### src/rtl/mem_ss_cal_monitor.sv
// Memory-subsystem calibration monitor: reads the EMIF DFH and capability registers
// over AXI4-lite, then polls EMIF_STATUS until every enabled channel calibrates or fails.
module mem_ss_cal_monitor #(
  parameter int          DDR_CHANNEL = 4,
  parameter logic [11:0] EXP_FEAT_ID = 12'h009,
  parameter int          POLL_GAP    = 1024,
  parameter int          MAX_POLLS   = 1000
) (
  input  logic                   clk,
  input  logic                   rst_n,
  input  logic                   start,
  output logic                   arvalid,
  output logic [10:0]            araddr,
  input  logic                   arready,
  input  logic                   rvalid,
  input  logic [63:0]            rdata,
  input  logic [1:0]             rresp,
  output logic                   rready,
  output logic                   busy,
  output logic                   done,
  output logic [2:0]             status,
  output logic [DDR_CHANNEL-1:0] cal_success_q,
  output logic [DDR_CHANNEL-1:0] cal_fail_q,
  output logic [DDR_CHANNEL-1:0] chan_mask
);

  localparam int PW = $clog2(MAX_POLLS + 1);
  localparam int GW = (POLL_GAP > 1) ? $clog2(POLL_GAP) : 1;
  localparam logic [PW-1:0] POLL_LIMIT = PW'(MAX_POLLS);
  localparam logic [GW-1:0] GAP_LAST   = GW'(POLL_GAP - 1);

  localparam logic [2:0] CODE_PASS    = 3'd0;
  localparam logic [2:0] CODE_DFH_ERR = 3'd1;
  localparam logic [2:0] CODE_CAL_ERR = 3'd2;
  localparam logic [2:0] CODE_TIMEOUT = 3'd3;
  localparam logic [2:0] CODE_BUS_ERR = 3'd4;

  typedef enum logic [3:0] {
    IDLE    = 4'd0,
    AR_DFH  = 4'd1,
    R_DFH   = 4'd2,
    AR_CAP  = 4'd3,
    R_CAP   = 4'd4,
    AR_STAT = 4'd5,
    R_STAT  = 4'd6,
    GAP     = 4'd7,
    DONE    = 4'd8
  } state_t;

  state_t                 state_r;
  state_t                 next_state_s;
  logic [PW-1:0]          poll_cnt_r;
  logic [PW-1:0]          poll_next_s;
  logic [GW-1:0]          gap_cnt_r;
  logic                   start_ok_s;
  logic                   fin_s;
  logic [2:0]             fin_code_s;
  logic                   ld_mask_s;
  logic                   ld_stat_s;
  logic                   beat_s;
  logic                   resp_ok_s;
  logic                   dfh_ok_s;
  logic [DDR_CHANNEL-1:0] succ_s;
  logic [DDR_CHANNEL-1:0] fail_s;
  logic                   unused_rdata_s;

  function automatic logic is_ar(input state_t s);
    case (s)
      AR_DFH, AR_CAP, AR_STAT: is_ar = 1'b1;
      default:                 is_ar = 1'b0;
    endcase
  endfunction

  function automatic logic is_r(input state_t s);
    case (s)
      R_DFH, R_CAP, R_STAT: is_r = 1'b1;
      default:              is_r = 1'b0;
    endcase
  endfunction

  function automatic logic [10:0] addr_of(input state_t s);
    case (s)
      AR_DFH:  addr_of = 11'h000;
      AR_CAP:  addr_of = 11'h010;
      AR_STAT: addr_of = 11'h008;
      default: addr_of = 11'h000;
    endcase
  endfunction

  assign beat_s         = rvalid & rready;
  assign resp_ok_s      = (rresp == 2'b00);
  assign dfh_ok_s       = (rdata[63:60] == 4'h3) && (rdata[11:0] == EXP_FEAT_ID);
  assign succ_s         = rdata[DDR_CHANNEL-1:0];
  assign fail_s         = rdata[2*DDR_CHANNEL-1:DDR_CHANNEL];
  assign unused_rdata_s = ^rdata;
  // Saturating so the counter never wraps even if the limit check were bypassed.
  assign poll_next_s    = (poll_cnt_r == POLL_LIMIT) ? poll_cnt_r : poll_cnt_r + PW'(1);

  // Next-state and completion decode
  always_comb begin
    next_state_s = state_r;
    start_ok_s   = 1'b0;
    fin_s        = 1'b0;
    fin_code_s   = CODE_PASS;
    ld_mask_s    = 1'b0;
    ld_stat_s    = 1'b0;
    case (state_r)
      IDLE, DONE: begin
        if (start) begin
          next_state_s = AR_DFH;
          start_ok_s   = 1'b1;
        end else begin
          next_state_s = state_r;
        end
      end
      AR_DFH, AR_CAP, AR_STAT: begin
        if (arvalid && arready) begin
          next_state_s = (state_r == AR_DFH) ? R_DFH : ((state_r == AR_CAP) ? R_CAP : R_STAT);
        end else begin
          next_state_s = state_r;
        end
      end
      R_DFH: begin
        if (!beat_s) begin
          next_state_s = R_DFH;
        end else if (!resp_ok_s) begin
          next_state_s = DONE; fin_s = 1'b1; fin_code_s = CODE_BUS_ERR;
        end else if (!dfh_ok_s) begin
          next_state_s = DONE; fin_s = 1'b1; fin_code_s = CODE_DFH_ERR;
        end else begin
          next_state_s = AR_CAP;
        end
      end
      R_CAP: begin
        if (!beat_s) begin
          next_state_s = R_CAP;
        end else if (!resp_ok_s) begin
          next_state_s = DONE; fin_s = 1'b1; fin_code_s = CODE_BUS_ERR;
        end else if (succ_s == '0) begin
          ld_mask_s = 1'b1;
          next_state_s = DONE; fin_s = 1'b1; fin_code_s = CODE_DFH_ERR;
        end else begin
          ld_mask_s = 1'b1;
          next_state_s = AR_STAT;
        end
      end
      R_STAT: begin
        if (!beat_s) begin
          next_state_s = R_STAT;
        end else if (!resp_ok_s) begin
          next_state_s = DONE; fin_s = 1'b1; fin_code_s = CODE_BUS_ERR;
        end else begin
          ld_stat_s = 1'b1;
          if ((fail_s & chan_mask) != '0) begin
            next_state_s = DONE; fin_s = 1'b1; fin_code_s = CODE_CAL_ERR;
          end else if ((succ_s & chan_mask) == chan_mask) begin
            next_state_s = DONE; fin_s = 1'b1; fin_code_s = CODE_PASS;
          end else if (poll_next_s == POLL_LIMIT) begin
            next_state_s = DONE; fin_s = 1'b1; fin_code_s = CODE_TIMEOUT;
          end else begin
            next_state_s = GAP;
          end
        end
      end
      GAP: begin
        if (gap_cnt_r == GAP_LAST) begin
          next_state_s = AR_STAT;
        end else begin
          next_state_s = GAP;
        end
      end
      default: begin
        next_state_s = IDLE;
      end
    endcase
  end

  // State register with poll and gap counters
  always_ff @(posedge clk or negedge rst_n) begin
    if (!rst_n) begin
      state_r    <= IDLE;
      poll_cnt_r <= '0;
      gap_cnt_r  <= '0;
    end else begin
      state_r <= next_state_s;
      if (start_ok_s) begin
        poll_cnt_r <= '0;
      end else if (ld_stat_s) begin
        poll_cnt_r <= poll_next_s;
      end
      if ((state_r == GAP) && (next_state_s == GAP)) begin
        gap_cnt_r <= gap_cnt_r + GW'(1);
      end else begin
        gap_cnt_r <= '0;
      end
    end
  end

  // Registered bus controls, completion flags and captured register fields
  always_ff @(posedge clk or negedge rst_n) begin
    if (!rst_n) begin
      arvalid       <= 1'b0;
      araddr        <= 11'h000;
      rready        <= 1'b0;
      busy          <= 1'b0;
      done          <= 1'b0;
      status        <= 3'd0;
      cal_success_q <= '0;
      cal_fail_q    <= '0;
      chan_mask     <= '0;
    end else begin
      arvalid <= is_ar(next_state_s);
      araddr  <= addr_of(next_state_s);
      rready  <= is_r(next_state_s);
      busy    <= (next_state_s != IDLE) && (next_state_s != DONE);
      if (start_ok_s) begin
        done   <= 1'b0;
        status <= CODE_PASS;
      end else if (fin_s) begin
        done   <= 1'b1;
        status <= fin_code_s;
      end
      if (ld_mask_s) begin
        chan_mask <= succ_s;
      end
      if (ld_stat_s) begin
        cal_success_q <= succ_s;
        cal_fail_q    <= fail_s;
      end
    end
  end

endmodule

### config.mk
export PLATFORM = ihp-sg13g2
export DESIGN_NAME = mem_ss_cal_monitor
export DESIGN_NICKNAME = d
export VERILOG_FILES = /design/src/rtl/mem_ss_cal_monitor.sv
export SDC_FILE = /design/constraint.sdc
export NUM_CORES = 1
export LEC_CHECK = 0
export ABC_AREA = 1
export ABC_CLOCK_PERIOD_IN_PS = 1450
export BUFFER_PORTS_ARGS = -buffer_cell sg13g2_buf_2
export CORE_MARGIN = 30
export CORE_UTILIZATION = 45
export DETAILED_ROUTE_END_ITERATION = 10
export GPL_TIMING_DRIVEN = 1
export PLACE_DENSITY = 0.79
export SETUP_SLACK_MARGIN = 0.3
export SLEW_MARGIN = 0
export SYNTH_ARGS = -nofsm -noshare
export SYNTH_HDL_FRONTEND = slang
export SYNTH_SLANG_ARGS = --single-unit
### constraint.sdc
create_clock -name clk -period 1.45 [get_ports clk]
set_input_delay 0.145 -clock clk [delete_from_list [all_inputs] [get_ports clk]]
set_output_delay 0.145 -clock clk [all_outputs]
set_load 0.05 [all_outputs]
[Word-level counts from Yosys, hierarchy flattened]
Index checks and enable logic that the tools add are counted.
Word-level totals
  register bits after elaboration: 54
  bits in latches: 0
  memory bits (writable): 0
  memory bits (read-only): 0
  bits of input ports: 71
  output and inout port bits: 30
  logic and storage cells: 112
  memories: 0
Operators by class
  add/subtract/negate cells: 2
  multiply operators: 0
  div/mod/pow operators: 0
  order comparisons: 0
  equality and inequality tests: 22
  shifts and indexed selects: 0
  multiplexer cells: 58
  bitwise gates (word level): 3
  reductions and logical operators: 15
Operators with widths (count)
  4-bit two-way mux: 13
  10-bit two-way mux: 4
  4-bit by 3-bit equality test with 1-bit output (second input constant): 8
  10-bit equality test (second input constant): 3
  3-bit two-way mux: 9
  4-bit one-hot mux with 6 select lines: 1
  1-bit two-way mux: 23
  10-bit by 1-bit adder with 10-bit output (second input constant): 2
  4-bit by 2-bit equality test with 1-bit output (second input constant): 5
  12-bit by 4-bit equality test with 1-bit output (second input constant): 1
  2-bit two-way mux: 5
  5-bit one-hot mux with 2 select lines: 1
  3-bit one-hot mux with 3 select lines: 1
  3-bit OR reduction: 3
  4-bit AND: 2
  4-bit by 1-bit equality test with 1-bit output (second input constant): 2
  4-bit zero test: 2
  4-bit nonzero test: 2
  4-bit equality test: 1
  4-bit equality test (second input constant): 1
  1-bit logical AND: 4
  4-bit inequality test (second input constant): 1
  2-bit nonzero test: 2
  1-bit one-hot mux with 3 select lines: 1
  other kinds (3): 3

[Logic depth before layout (Yosys ltp)]
Gate-level depths: netlist (run 1).
  word-level depth: 12
  depth in mapped cells: 16

[Worst setup path before layout (run 1)]
No wires, ideal clock.
  kind: reg2reg
  start point: register rready
  end point: register arvalid
  setup time: 0.128 ns
  arrival time: 1.153 ns
  path slack: 0.169 ns
  stages on the path, launching flop included: 10
  buffers on the path: 0
  path through: dfrbpq_1 nand2_1 nor2_2 inv_1 nor4_2 nand2_1 nand2b_1 nand2_2 nand2b_1 o21ai_1
On the way
  cells in the longest elaborated chain, start to end: 6
  elaborated cells on any way between the ends: 10
  classes of those cells: eq/ne (3); mux (5); bitwise (1); reduce/logical (1)
RTL lines
  start, declared: RTL line 18  | output logic rready,
  start signal, assigned: RTL line 214  | rready <= is_r(next_state_s);
  1-bit AND *: RTL line 90  | assign beat_s = rvalid & rready;
  4-bit two-way mux (on tied branches): RTL line 148, 124, 135
  4-bit one-hot mux with 6 select lines *: RTL line 107  | case (state_r)
  net next_state_s[0]: RTL line 51  | state_t next_state_s;
  4-bit by 3-bit equality test with 1-bit output (tied with other cells): RTL line 68  | case (s)
  3-bit OR reduction *: RTL line 68
  1-bit two-way mux *: RTL line 68
  end signal, assigned: RTL line 212  | arvalid <= is_ar(next_state_s);
  end, declared: RTL line 12  | output logic arvalid,
Mark *: on every way through the listed nets, which the timed path passes. The rest lies on a longest branch.
A chain may end at the register's enable or synchronous reset.

[Final worst setup path (run 1)]
  start point: register poll_cnt_r[0]
  end point: register done
On the way
  cells in the longest elaborated chain, start to end: 10
  elaborated cells on any way between the ends: 11
  classes of those cells: add/sub (1); eq/ne (2); mux (7); reduce/logical (1)
RTL lines
  start, declared: RTL line 52  | logic [PW-1:0] poll_cnt_r;
  start signal, assigned: RTL line 189  | poll_cnt_r <= poll_next_s;
  10-bit by 1-bit adder with 10-bit output / 10-bit equality test (equally long branches): RTL line 97  | assign poll_next_s = (poll_cnt_r == POLL_LIMIT) ? poll_cnt_r : poll_cnt_r + PW'(1);
  10-bit two-way mux *: RTL line 97
  10-bit equality test *: RTL line 158  | end else if (poll_next_s == POLL_LIMIT) begin
  1-bit two-way mux *: RTL line 158
  1-bit two-way mux *: RTL line 156  | end else if ((succ_s & chan_mask) == chan_mask) begin
  1-bit two-way mux *: RTL line 154  | if ((fail_s & chan_mask) != '0) begin
  1-bit two-way mux *: RTL line 150  | end else if (!resp_ok_s) begin
  1-bit two-way mux *: RTL line 148  | if (!beat_s) begin
  1-bit one-hot mux with 3 select lines *: RTL line 107
  2-bit nonzero test (no source line) *
  end signal, assigned: RTL line 206  | done <= 1'b0;
  end signal, assigned: RTL line 217  | done <= 1'b0;
  end signal, assigned: RTL line 220  | done <= 1'b1;
  end, declared: RTL line 20  | output logic done,
Every way passes the cells marked *; elsewhere a longest branch is shown, timed or not.

==> summary.md, run 1 <==
| Metric | Value |
|---|---|
| Clock tree root buffer cell | sg13g2_buf_4 |
| Core Box Area | 9160 sq um |
| Post-synthesis compound-gate area fraction | 8.46% |
| IO buf count | 43 |
| Cell type of the slowest stage on the worst timing path | sg13g2_dfrbpq_2 |
| Worst Slack Setup Final | 78.7 ps |
| Effective utilization at floorplan | 46.8% |
| Reg2Reg Setup Slack | 80 ps |
| Cell variety after synth | 29 |
| Per-cell routed wire length | 23.1 um |
| Via-to-Cell Ratio | 5.55 |
| Number of buffers added to fix hold violations after cts | 0 |
| Number of DRC violations after detailed routing | 0 |
| Worst EP required | 1560 ps |
| Number of cells traversed by the worst hold path | 3 |
| Via count of the first global-routing pass | 2163 |
| Share of the synthesized area in the top cell type | 51.4% |
| Max transition margin | 89.0% |
| Count of mapped cells out of synthesis | 285 |
| FF-to-FF End | done |
| Worst Clk Skew | 8.26 ps |
| Data arrival time of the critical path | 1480 ps |
| Xor and xnor area share after synthesis | 1.35% |
| F_max | 0.729 GHz |
| Bufs on Longest Clock Path | 2 |
| Final non-filler cell area | 5320 sq um |
| Placer's final routability congestion estimate | 0.551 |
| Finish-stage setup viols | 0 |
| Design Power | 3.38 mW |
| Period utilization | 94.6% |
| Number of diodes | 0 |
| Hold endpoint | cal_fail_q[3] |
| Post-Synthesis Cell Area | 4290 sq um |
| Total leakage power | 268 nW |
| Seq/Total Area, Yosys | 51.4% |
| Post-synth top area cell | sg13g2_dfrbpq_1 |
| Total of flip-flops plus latches after synthesis | 45 |
| Start point of the worst hold path | rdata[7] |
| Clk pin slew, worst setup/hold paths | 50 ps |
| Placement Cell Area | 4780 sq um |
| H-Tree Level Count | 3 |
| Die Width | 158 um |
| Routed vias | 2138 |
| Well-Tap Cells | 0 |
| First DRT Iteration DRCs | 78 |
| Worst Setup Start Kind | flip-flop |
| Net count, final | 451 |
| Pwr Density | 636 nW/um^2 |
| Outcome | finished, final reports clean |
| Fraction of the core area covered by cells at the end of the flow | 58.0% |
| Initial DRT Pass Iterations | 4 |
| Multiplexer fraction of the synthesized cell area | 0.847% |
| Number of maximum-capacitance violations | 0 |
| Share of cells above drive strength 1 | 32.7% |
| Clock tree from TritonCTS | built |
| Final Hold Fails | 0 |
| Setup repair after global routing missed its margin | yes |
| Combinational family with the most area after synthesis | simple AND/OR/NAND/NOR gates |
| Synth-to-Final Area Change | 24.0% |
| Total grt overflow | 0 |
| Maximum fanout encountered on the critical timing path | 5 |
| Die Area | 24800 sq um |
| Worst-path cell chain | nand3_1, nor3_2, nand3_1, nand2_1, nand2_2, nor2_2, nand2_2, nand2_2, nand3_1, buf_2, nand2_2, nor2_2, nor2_2 |
| R2R Path Start | poll_cnt_r[0] |
| Worst setup path category | flip-flop to flip-flop |
| Top Ports | 101 |
| Clock latency at the later pin of the worst-skew pair | 230 ps |
| Tmin final | 1370 ps |
| Synth top area cells | sg13g2_dfrbpq_1 (51%), sg13g2_nand2_1 (6.6%), sg13g2_o21ai_1 (5.3%) |
| Die Span Y | 158 um |
| Total Routed Length | 8880 um |
| Simple-gate share of the synthesized area | 30.3% |
| Cell row count | 25 |
| Number of antenna violations at the first check in global routing | 0 |
| Hold Crit Class | input pin to flip-flop |
| Least-Margin Pin Slew | 275 ps |
| Antenna-violating nets left | 0 |
| Logic depth of the worst register-to-register path | 13 |
| Syn_area_per_cell | 15.0 sq um |
| Synthesis warning total | 1 |
| Type of element capturing the critical path | flip-flop |
| Longest individual stage delay on the worst path | 220 ps |
| Pins over their fanout limit | 0 |
| Number of buffers inserted during clock tree synthesis | 9 |
| Cell repeated most along the worst path | sg13g2_nand2_2 |
| Wire length of the first global-routing pass | 13600 um |
| Overall global routing resource usage | 4.99% |
| Placement Setup Slack | 28.6 ps |
| Total half-perimeter wirelength after legalization and detailed placement | 6830 um |
| Number of clock sinks | 45 |
| Count of pins over their slew limit | 0 |
| Highest ir drop seen on vdd | 0.00679 V |
| Crit. Startpoint | poll_cnt_r[0] |
| Pin count of the biggest net entering global routing | 9 |
flip-flops by register name, summed over array words and instances (netlist names):
name	count
status	3
chan_mask	4
poll_cnt_r	10
busy	1
araddr	2
rready	1
cal_fail_q	4
arvalid	1
state_r	4
done	1
cal_success_q	4
gap_cnt_r	10
cell usage in the layout, fill, tap and decap left out, types with 6 or more instances in the layout:
master / n
sg13g2_buf_2: 48
sg13g2_buf_1: 38
sg13g2_inv_1: 36
sg13g2_nand2_1: 36
sg13g2_dfrbpq_1: 34
sg13g2_o21ai_1: 25
sg13g2_nor2_1: 24
sg13g2_nand2_2: 18
sg13g2_nor2_2: 14
sg13g2_nand3_1: 13
sg13g2_dfrbpq_2: 11
sg13g2_buf_4: 10
sg13g2_nor3_1: 9
sg13g2_tielo: 9
sg13g2_inv_2: 6
sg13g2_nor3_2: 6
metal layers:
| metal | up-vias | share of wire [%] | wire, um | global-route usage, % |
|---|---|---|---|---|
| Metal5 | - | 0 | 0 | 0 |
| Metal4 | 0 | 2.5 | 221 | 0.130 |
| Metal3 | 47 | 40 | 3580 | 7.56 |
| Metal2 | 955 | 57 | 5080 | 12.9 |
| Metal1 | 1136 | - | - | - |
cell usage after synthesis (all sizes together):
cell	instances
nand4	4
nor3	15
nor2b	8
dfrbpq	45
a21oi	4
a21o	1
nand2	54
nor4	6
mux2	2
nor2	38
a22oi	4
tielo	1
inv	42
xnor2	4
o21ai	25
and2	1
a221oi	3
buf	10
nand3b	1
nand2b	4
nand3	13
report_power, final:
part / switching (mW) / internal (mW) / total [mW]
Clock: 0.279 / 0.265 / 0.545
Combinational: 0.568 / 0.276 / 0.844
Sequential: 0.0776 / 1.92 / 1.99
Total: 0.926 / 2.46 / 3.38
critical path, delay by kind of cell (launching register included):
kind,cells,cell delay (ps)
flip-flops,1,220
AND/OR/NAND/NOR,12,920
buffers and inverters,1,120
cell families after synthesis:
kind of cell,count (synthesis)
flops,45
buf+inv,52
simple gates,144
compound gates,37
other cells,1
xor+xnor,4
mux,2
timing repair:
action	4_1_cts	5_1_grt
setup endpoints to repair	36	38
hold endpoints to repair	0	0
resized for setup	15	20
setup buffers	22	7
pin swaps	13	6
layout make-up:
class | count | area [sq um]
multi-input cells | 187 | 1820
flip-flops and latches | 45 | 2220
fillers | 494 | 3850
inverters | 42 | 263
clock inverters | 3 | 16.3
tie cells | 9 | 65.3
clock buffers | 13 | 160
repair buffers | 86 | 767
how the worst max path moves through the flow:
stage	endpoint	slack (ps)	depth (start not counted)
detailed placement	done	30	12
floorplan	done	220	11
global placement	done	60	13
global route	status[2]	-40	12
CTS	status[2]	100	12
finish	done	80	13
per-stage QoR:
stage	cells	hold slack, ps	setup TNS (ps)
final	385	122	0
after global routing	385	95.0	-249
after CTS	378	107	0
after detailed placement	340	274	0
after global placement	340	269	0
after floorplan	293	242	0
(Power assumes the default switching activity.)
==> run 2, diff against run 1 <==
--- a/config.mk
+++ b/config.mk
@@ -9,10 +9,11 @@
 export ABC_CLOCK_PERIOD_IN_PS = 1450
 export BUFFER_PORTS_ARGS = -buffer_cell sg13g2_buf_2
 export CORE_MARGIN = 30
-export CORE_UTILIZATION = 45
+export CORE_UTILIZATION = 50
+export CTS_CLUSTER_DIAMETER = 50
 export DETAILED_ROUTE_END_ITERATION = 10
 export GPL_TIMING_DRIVEN = 1
-export PLACE_DENSITY = 0.79
+export PLACE_DENSITY = 0.86
 export SETUP_SLACK_MARGIN = 0.3
 export SLEW_MARGIN = 0
 export SYNTH_ARGS = -nofsm -noshare
==> summary.md, run 2 (same netlist as run 1, synthesis figures left out) <==
| Metric | Value |
|---|---|
| Outcome | finished, final reports clean (unchanged) |
| Data arrival time of the critical path | 1510 ps (was 1480 ps) |
| Number of clock sinks | 45 (unchanged) |
| Worst Clk Skew | 4.81 ps (was 8.26 ps) |
| Via-to-Cell Ratio | 5.62 (was 5.55) |
| Pwr Density | 625 nW/um^2 (was 636 nW/um^2) |
| Max transition margin | 87.4% (was 89.0%) |
| Clk pin slew, worst setup/hold paths | 50 ps (about the same) |
| Start point of the worst hold path | rdata[6] (was rdata[7]) |
| Highest ir drop seen on vdd | 0.00844 V (was 0.00679 V) |
| Bufs on Longest Clock Path | 2 (unchanged) |
| Clock tree from TritonCTS | built (unchanged) |
| First DRT Iteration DRCs | 128 (was 78) |
| Worst-path cell chain | nand2_1, inv_1, nand4_1, nor3_1, nor2_2, nand2_2, nand2_2, nand3_1, buf_2, nand4_1, nand2_1 (was nand3_1, nor3_2, nand3_1, nand2_1, nand2_2, nor2_2, nand2_2, nand2_2, nand3_1, buf_2, nand2_2, nor2_2, nor2_2) |
| Pin count of the biggest net entering global routing | 9 (unchanged) |
| Antenna-violating nets left | 0 (unchanged) |
| WP buf/inv | 2 (was 1) |
| Final Hold Fails | 0 (unchanged) |
| Most common cell after layout, fill and taps aside | sg13g2_buf_2 (unchanged) |
| Hold Worst Slack | 123 ps (was 122 ps) |
| Synth-to-Final Area Change | 25.4% (was 24.0%) |
| Core Box Area | 8360 sq um (was 9160 sq um) |
| Number of DRC violations after detailed routing | 0 (unchanged) |
| Routed vias | 2193 (was 2138) |
| Cell type of the slowest stage on the worst timing path | sg13g2_dfrbpq_1 (was sg13g2_dfrbpq_2) |
| Worst Slack Setup Final | 53.1 ps (was 78.7 ps) |
| Finish-stage setup viols | 0 (unchanged) |
| Leading registers by flop count | gap_cnt_r (10), poll_cnt_r (10) (unchanged) |
| Per-cell routed wire length | 24.5 um (was 23.1 um) |
| Total leakage power | 214 nW (was 268 nW) |
| Least-Margin Pin Slew | 316 ps (was 275 ps) |
| Most used cells in the layout excluding fill and tap cells | sg13g2_buf_2 (50), sg13g2_buf_1 (44), sg13g2_nand2_1 (36), sg13g2_dfrbpq_1 (36), sg13g2_inv_1 (34) (was sg13g2_buf_2 (48), sg13g2_buf_1 (38), sg13g2_inv_1 (36), sg13g2_nand2_1 (36), sg13g2_dfrbpq_1 (34)) |
| Count of pins over their slew limit | 0 (unchanged) |
| Cell row count | 24 (was 25) |
| Maximum fanout encountered on the critical timing path | 5 (unchanged) |
| Hold Crit Class | input pin to flip-flop (unchanged) |
| Die Area | 23300 sq um (was 24800 sq um) |
| Clock latency at the later pin of the worst-skew pair | 230 ps (about the same) |
| Net count, final | 456 (was 451) |
| Clock tree root buffer cell | sg13g2_buf_4 (unchanged) |
| Crit. Startpoint | poll_cnt_r[6] (was poll_cnt_r[0]) |
| Top Ports | 101 (unchanged) |
| Number of maximum-capacitance violations | 0 (unchanged) |
| Total grt overflow | 0 (unchanged) |
| Hold endpoint | cal_fail_q[2] (was cal_fail_q[3]) |
| IO buf count | 43 (unchanged) |
| Via count of the first global-routing pass | 2073 (was 2163) |
| Number of diodes | 0 (unchanged) |
| R2R Path Start | poll_cnt_r[6] (was poll_cnt_r[0]) |
| F_max | 0.716 GHz (was 0.729 GHz) |
| Wire length of the first global-routing pass | 13600 um (about the same) |
| Design Power | 3.36 mW (was 3.38 mW) |
| Share of cells above drive strength 1 | 34.4% (was 32.7%) |
| Number of antenna violations at the first check in global routing | 0 (unchanged) |
| Die Span Y | 153 um (was 158 um) |
| Type of element capturing the critical path | flip-flop (unchanged) |
| Period utilization | 96.3% (was 94.6%) |
| Number of cells traversed by the worst hold path | 2 (was 3) |
| Total half-perimeter wirelength after legalization and detailed placement | 6970 um (was 6830 um) |
| Worst EP required | 1560 ps (about the same) |
| Family with the most delay on the worst path | simple AND/OR/NAND/NOR gates (unchanged) |
| Setup repair after global routing missed its margin | yes (unchanged) |
| FF-to-FF End | status[1] (was done) |
| Die Width | 153 um (was 158 um) |
| Pins over their fanout limit | 0 (unchanged) |
| Placer's final routability congestion estimate | 0.548 (was 0.551) |
| Longest individual stage delay on the worst path | 240 ps (was 220 ps) |
| Effective utilization at floorplan | 51.3% (was 46.8%) |
| Placement Setup Slack | 49.7 ps (was 28.6 ps) |
| Fraction of the core area covered by cells at the end of the flow | 64.3% (was 58.0%) |
| Total Routed Length | 9570 um (was 8880 um) |
| H-Tree Level Count | 3 (unchanged) |
| Well-Tap Cells | 0 (unchanged) |
| Number of buffers inserted during clock tree synthesis | 9 (unchanged) |
| Tmin final | 1400 ps (was 1370 ps) |
| Logic depth of the worst register-to-register path | 11 (was 13) |
| Reg2Reg Setup Slack | 50 ps (was 80 ps) |
| Initial DRT Pass Iterations | 4 (unchanged) |
| Worst setup path category | flip-flop to flip-flop (unchanged) |
| Overall global routing resource usage | 5.18% (was 4.99%) |
| Worst Setup Start Kind | flip-flop (unchanged) |
run 2: changes by cell type in the layout (fill, tap and decap cells not counted), moves of 2 or more:
cell,before,now
sg13g2_buf_1,38,44
sg13g2_nor3_1,9,3
sg13g2_nor3_2,6,12
sg13g2_buf_2,48,50
sg13g2_buf_8,3,1
sg13g2_dfrbpq_1,34,36
sg13g2_dfrbpq_2,11,9
sg13g2_inv_1,36,34
sg13g2_inv_2,6,8
sg13g2_nor2_1,24,22
sg13g2_nor2_2,14,16
run 2: metal layers:
| metal | wire [um] | track usage (%) | vias to the layer above | part of all wire (%) |
|---|---|---|---|---|
| Metal3 | 3650 | 7.64 | 66 | 38 |
| Metal4 | 443 | 0 | 0 | 4.6 |
| Metal5 | 0 | 0 | - | 0 |
| Metal2 | 5480 | 13.8 | 978 | 57 |
| Metal1 | - | - | 1149 | - |
run 2: stage by stage:
step / TNS [ps] / instances / instance area [sq um]
floorplan: 0 / 293 / 4350
global placement: 0 / 339 / 4770
detailed placement: 0 / 339 / 4770
CTS: 0 / 366 / 5070
global route: -415 / 390 / 5370
finish: 0 / 390 / 5370
run 2: power breakdown:
group / internal, mW / total, mW / switching [mW]
Clock: 0.265 / 0.550 / 0.285
Sequential: 1.92 / 2.00 / 0.0802
Combinational: 0.253 / 0.810 / 0.557
run 2: how the worst max path moves through the flow:
stage,endpoint,cells past startpoint
finish,status[1],11
global route,status[1],11
CTS,done,12
detailed placement,done,12
global placement,done,12
floorplan,done,11
run 2: repair_timing:
| action | CTS | global route |
|---|---|---|
| gates resized for setup | 6 | 33 |
| setup buffers | 11 | 24 |
| setup endpoints to repair | 37 | 45 |
| hold buffers | 0 | 0 |
| pin swaps | 6 | 10 |
run 2: cell type report:
type	count	area [sq um]
Clock buffer	13	160
Clock inverter	3	16.3
Fill cell	423	2990
Inverter	42	267
Multi-Input combinational cell	187	1880
Sequential cell	45	2220
Tie cell	9	65.3
Timing Repair Buffer	91	767
run 2: worst reg2reg max path, delay by kind of cell (launching register included):
| family | cells | stage delay, ps |
|---|---|---|
| simple gates | 9 | 840 |
| buf+inv | 2 | 190 |
| flops | 1 | 240 |
==> run 3, diff against run 2 <==
--- a/config.mk
+++ b/config.mk
@@ -9,11 +9,13 @@
 export ABC_CLOCK_PERIOD_IN_PS = 1450
 export BUFFER_PORTS_ARGS = -buffer_cell sg13g2_buf_2
 export CORE_MARGIN = 30
-export CORE_UTILIZATION = 50
+export CORE_UTILIZATION = 51
+export CTS_BUF_LIST = sg13g2_buf_8
 export CTS_CLUSTER_DIAMETER = 50
 export DETAILED_ROUTE_END_ITERATION = 10
+export GPL_ROUTABILITY_DRIVEN = 0
 export GPL_TIMING_DRIVEN = 1
-export PLACE_DENSITY = 0.86
+export PLACE_DENSITY = 0.88
 export SETUP_SLACK_MARGIN = 0.3
 export SLEW_MARGIN = 0
 export SYNTH_ARGS = -nofsm -noshare
==> summary.md, run 3 (same netlist as run 1, synthesis figures left out) <==
| Metric | Value |
|---|---|
| Reg2Reg Setup Slack | 50 ps (about the same) |
| Most used cells in the layout excluding fill and tap cells | sg13g2_buf_2 (50), sg13g2_inv_1 (40), sg13g2_dfrbpq_1 (36) (was sg13g2_buf_2 (50), sg13g2_buf_1 (44), sg13g2_nand2_1 (36), sg13g2_dfrbpq_1 (36), sg13g2_inv_1 (34)) |
| Pwr Density | 679 nW/um^2 (was 625 nW/um^2) |
| Total half-perimeter wirelength after legalization and detailed placement | 6820 um (was 6970 um) |
| Worst EP required | 1500 ps (was 1560 ps) |
| Synth-to-Final Area Change | 24.7% (was 25.4%) |
| First DRT Iteration DRCs | 202 (was 128) |
| Pins over their fanout limit | 0 (unchanged) |
| Number of clock sinks | 45 (unchanged) |
| Total leakage power | 214 nW (about the same) |
| Number of diodes | 0 (unchanged) |
| Metal4 Routed Length | 348 um (was 443 um) |
| P_int | 2.66 mW (was 2.44 mW) |
| Worst Setup Start Kind | flip-flop (unchanged) |
| Total Routed Length | 9130 um (was 9570 um) |
| Finish-stage setup viols | 0 (unchanged) |
| Count of pins over their slew limit | 0 (unchanged) |
| Worst Clk Skew | 3.80 ps (was 4.81 ps) |
| Net switching power of the design | 969 uW (was 922 uW) |
| Metal2 routed wirelength after detailed routing | 5230 um (was 5480 um) |
| Type of element capturing the critical path | flip-flop (unchanged) |
| Well-Tap Cells | 0 (unchanged) |
| Clock share of power | 21.9% (was 16.4%) |
| Leading registers by flop count | gap_cnt_r (10), poll_cnt_r (10) (unchanged) |
| Least-Margin Pin Slew | 370 ps (was 316 ps) |
| Wire length of the first global-routing pass | 13700 um (was 13600 um) |
| Max transition margin | 85.3% (was 87.4%) |
| Initial DRT Pass Iterations | 6 (was 4) |
| Number of buffers inserted during clock tree synthesis | 9 (unchanged) |
| Share of cells above drive strength 1 | 32.8% (was 34.4%) |
| Number of DRC violations after detailed routing | 0 (unchanged) |
| Clk pin slew, worst setup/hold paths | 30 ps (was 50 ps) |
| Clock latency at the later pin of the worst-skew pair | 170 ps (was 230 ps) |
| Bufs on Longest Clock Path | 2 (unchanged) |
| Effective utilization at floorplan | 51.8% (was 51.3%) |
| Die Span Y | 152 um (was 153 um) |
| IO buf count | 43 (unchanged) |
| Number of maximum-capacitance violations | 0 (unchanged) |
| Pin count of the biggest net entering global routing | 9 (unchanged) |
| Core Box Area | 8270 sq um (was 8360 sq um) |
| Outcome | finished, final reports clean (unchanged) |
| Maximum fanout encountered on the critical timing path | 5 (unchanged) |
| Comb power frac | 23.0% (was 24.1%) |
| Routed vias | 2198 (was 2193) |
| Final setup TNS | 0 ps (unchanged) |
| Antenna-violating nets left | 0 (unchanged) |
| H-Tree Level Count | 3 (unchanged) |
| Cell row count | 24 (unchanged) |
| Top Ports | 101 (unchanged) |
| Data arrival time of the critical path | 1450 ps (was 1510 ps) |
| WL Metal3 | 3550 um (was 3650 um) |
| Most common cell after layout, fill and taps aside | sg13g2_buf_2 (unchanged) |
| Tmin final | 1400 ps (about the same) |
| Clock tree root buffer cell | sg13g2_buf_8 (was sg13g2_buf_4) |
| Part of the total power dissipated in sequential elements | 55.1% (was 59.5%) |
| F_max | 0.715 GHz (was 0.716 GHz) |
| Period utilization | 96.5% (was 96.3%) |
| Via count of the first global-routing pass | 2111 (was 2073) |
| Number of antenna violations at the first check in global routing | 0 (unchanged) |
| Via-to-Cell Ratio | 5.72 (was 5.62) |
| Setup repair after global routing missed its margin | yes (unchanged) |
| Total grt overflow | 0 (unchanged) |
| Design Power | 3.63 mW (was 3.36 mW) |
| Sw Ratio | 26.7% (was 27.5%) |
| Clock tree from TritonCTS | built (unchanged) |
| Number of buffers added to fix hold violations after cts | 0 (unchanged) |
| Highest ir drop seen on vdd | 0.00817 V (was 0.00844 V) |
| Die Width | 152 um (was 153 um) |
| Final Hold Fails | 0 (unchanged) |
| Die Area | 23000 sq um (was 23300 sq um) |
| Hold Crit Class | input pin to flip-flop (unchanged) |
| Worst setup path category | flip-flop to flip-flop (unchanged) |
| Per-cell routed wire length | 23.8 um (was 24.5 um) |
| Overall global routing resource usage | 5.24% (was 5.18%) |
| Net count, final | 450 (was 456) |
-- run 3: per-layer routing --
metal	share of wire (%)	global-route usage, %	vias to the layer above
Metal1	-	-	1140
Metal2	57	14.2	984
Metal3	39	7.52	74
Metal4	3.8	0	0
Metal5	0	0	-
-- run 3: worst paths after layout --
path	startpoint	end	cells after the start
setup / recovery	poll_cnt_r[0]	status[2]	12
hold / removal	rdata[7]	cal_fail_q[3]	3
setup reg to reg	poll_cnt_r[0]	status[2]	12
hold reg to reg	gap_cnt_r[0]	gap_cnt_r[0]	1
max in group asynchronous	rst_n	gap_cnt_r[4]	3
min in group asynchronous	rst_n	state_r[2]	1
-- run 3: repair_timing --
item,4_1_cts,5_1_grt
setup endpoints to repair,37,43
pin swaps,11,16
setup buffers,17,15
cloned,0,0
resized for setup,9,22
-- run 3: cell type report --
type / instances / area, sq um
clock buffer: 9 / 212
clock inverter: 7 / 38.1
fill: 421 / 2930
inverter: 42 / 259
multi-input combinational: 187 / 1830
sequential: 45 / 2220
tie: 9 / 65.3
timing repair buffer: 85 / 722
-- run 3: power groups by stage --
stage / Sequential, mW / Clock (mW) / Combinational [mW]
global placement: 2.00 / 0 / 0.760
detailed placement: 2.00 / 0 / 0.783
finish: 2.00 / 0.794 / 0.836
floorplan: 2.18 / 0 / 0.367
global route: 2.01 / 0.859 / 0.913
CTS: 1.99 / 0.807 / 0.799
-- run 3: critical path: stages, from the launching register on --
cell	delay (ps)
sg13g2_dfrbpq_2	200
sg13g2_nand3_1	160
sg13g2_xnor2_1	170
sg13g2_nand2_2	90
sg13g2_nor2_2	80
sg13g2_nand2_2	60
sg13g2_nor2_2	60
sg13g2_nand2_2	70
sg13g2_nand2_2	50
sg13g2_nand3_1	100
sg13g2_buf_4	110
sg13g2_nand4_1	50
sg13g2_nand2_1	70
-- run 3: metrics by stage --
stage	utilization (%)	hold slack (ps)	instance area [sq um]	setup WS, ps	cells
finish	64.6	180	5350	51.1	384
global placement	57.3	269	4740	77.5	336
detailed placement	57.3	272	4740	8.85	336
CTS	62.5	165	5170	126	369
floorplan	-	242	4350	225	293
global route	64.6	165	5350	-26.5	384
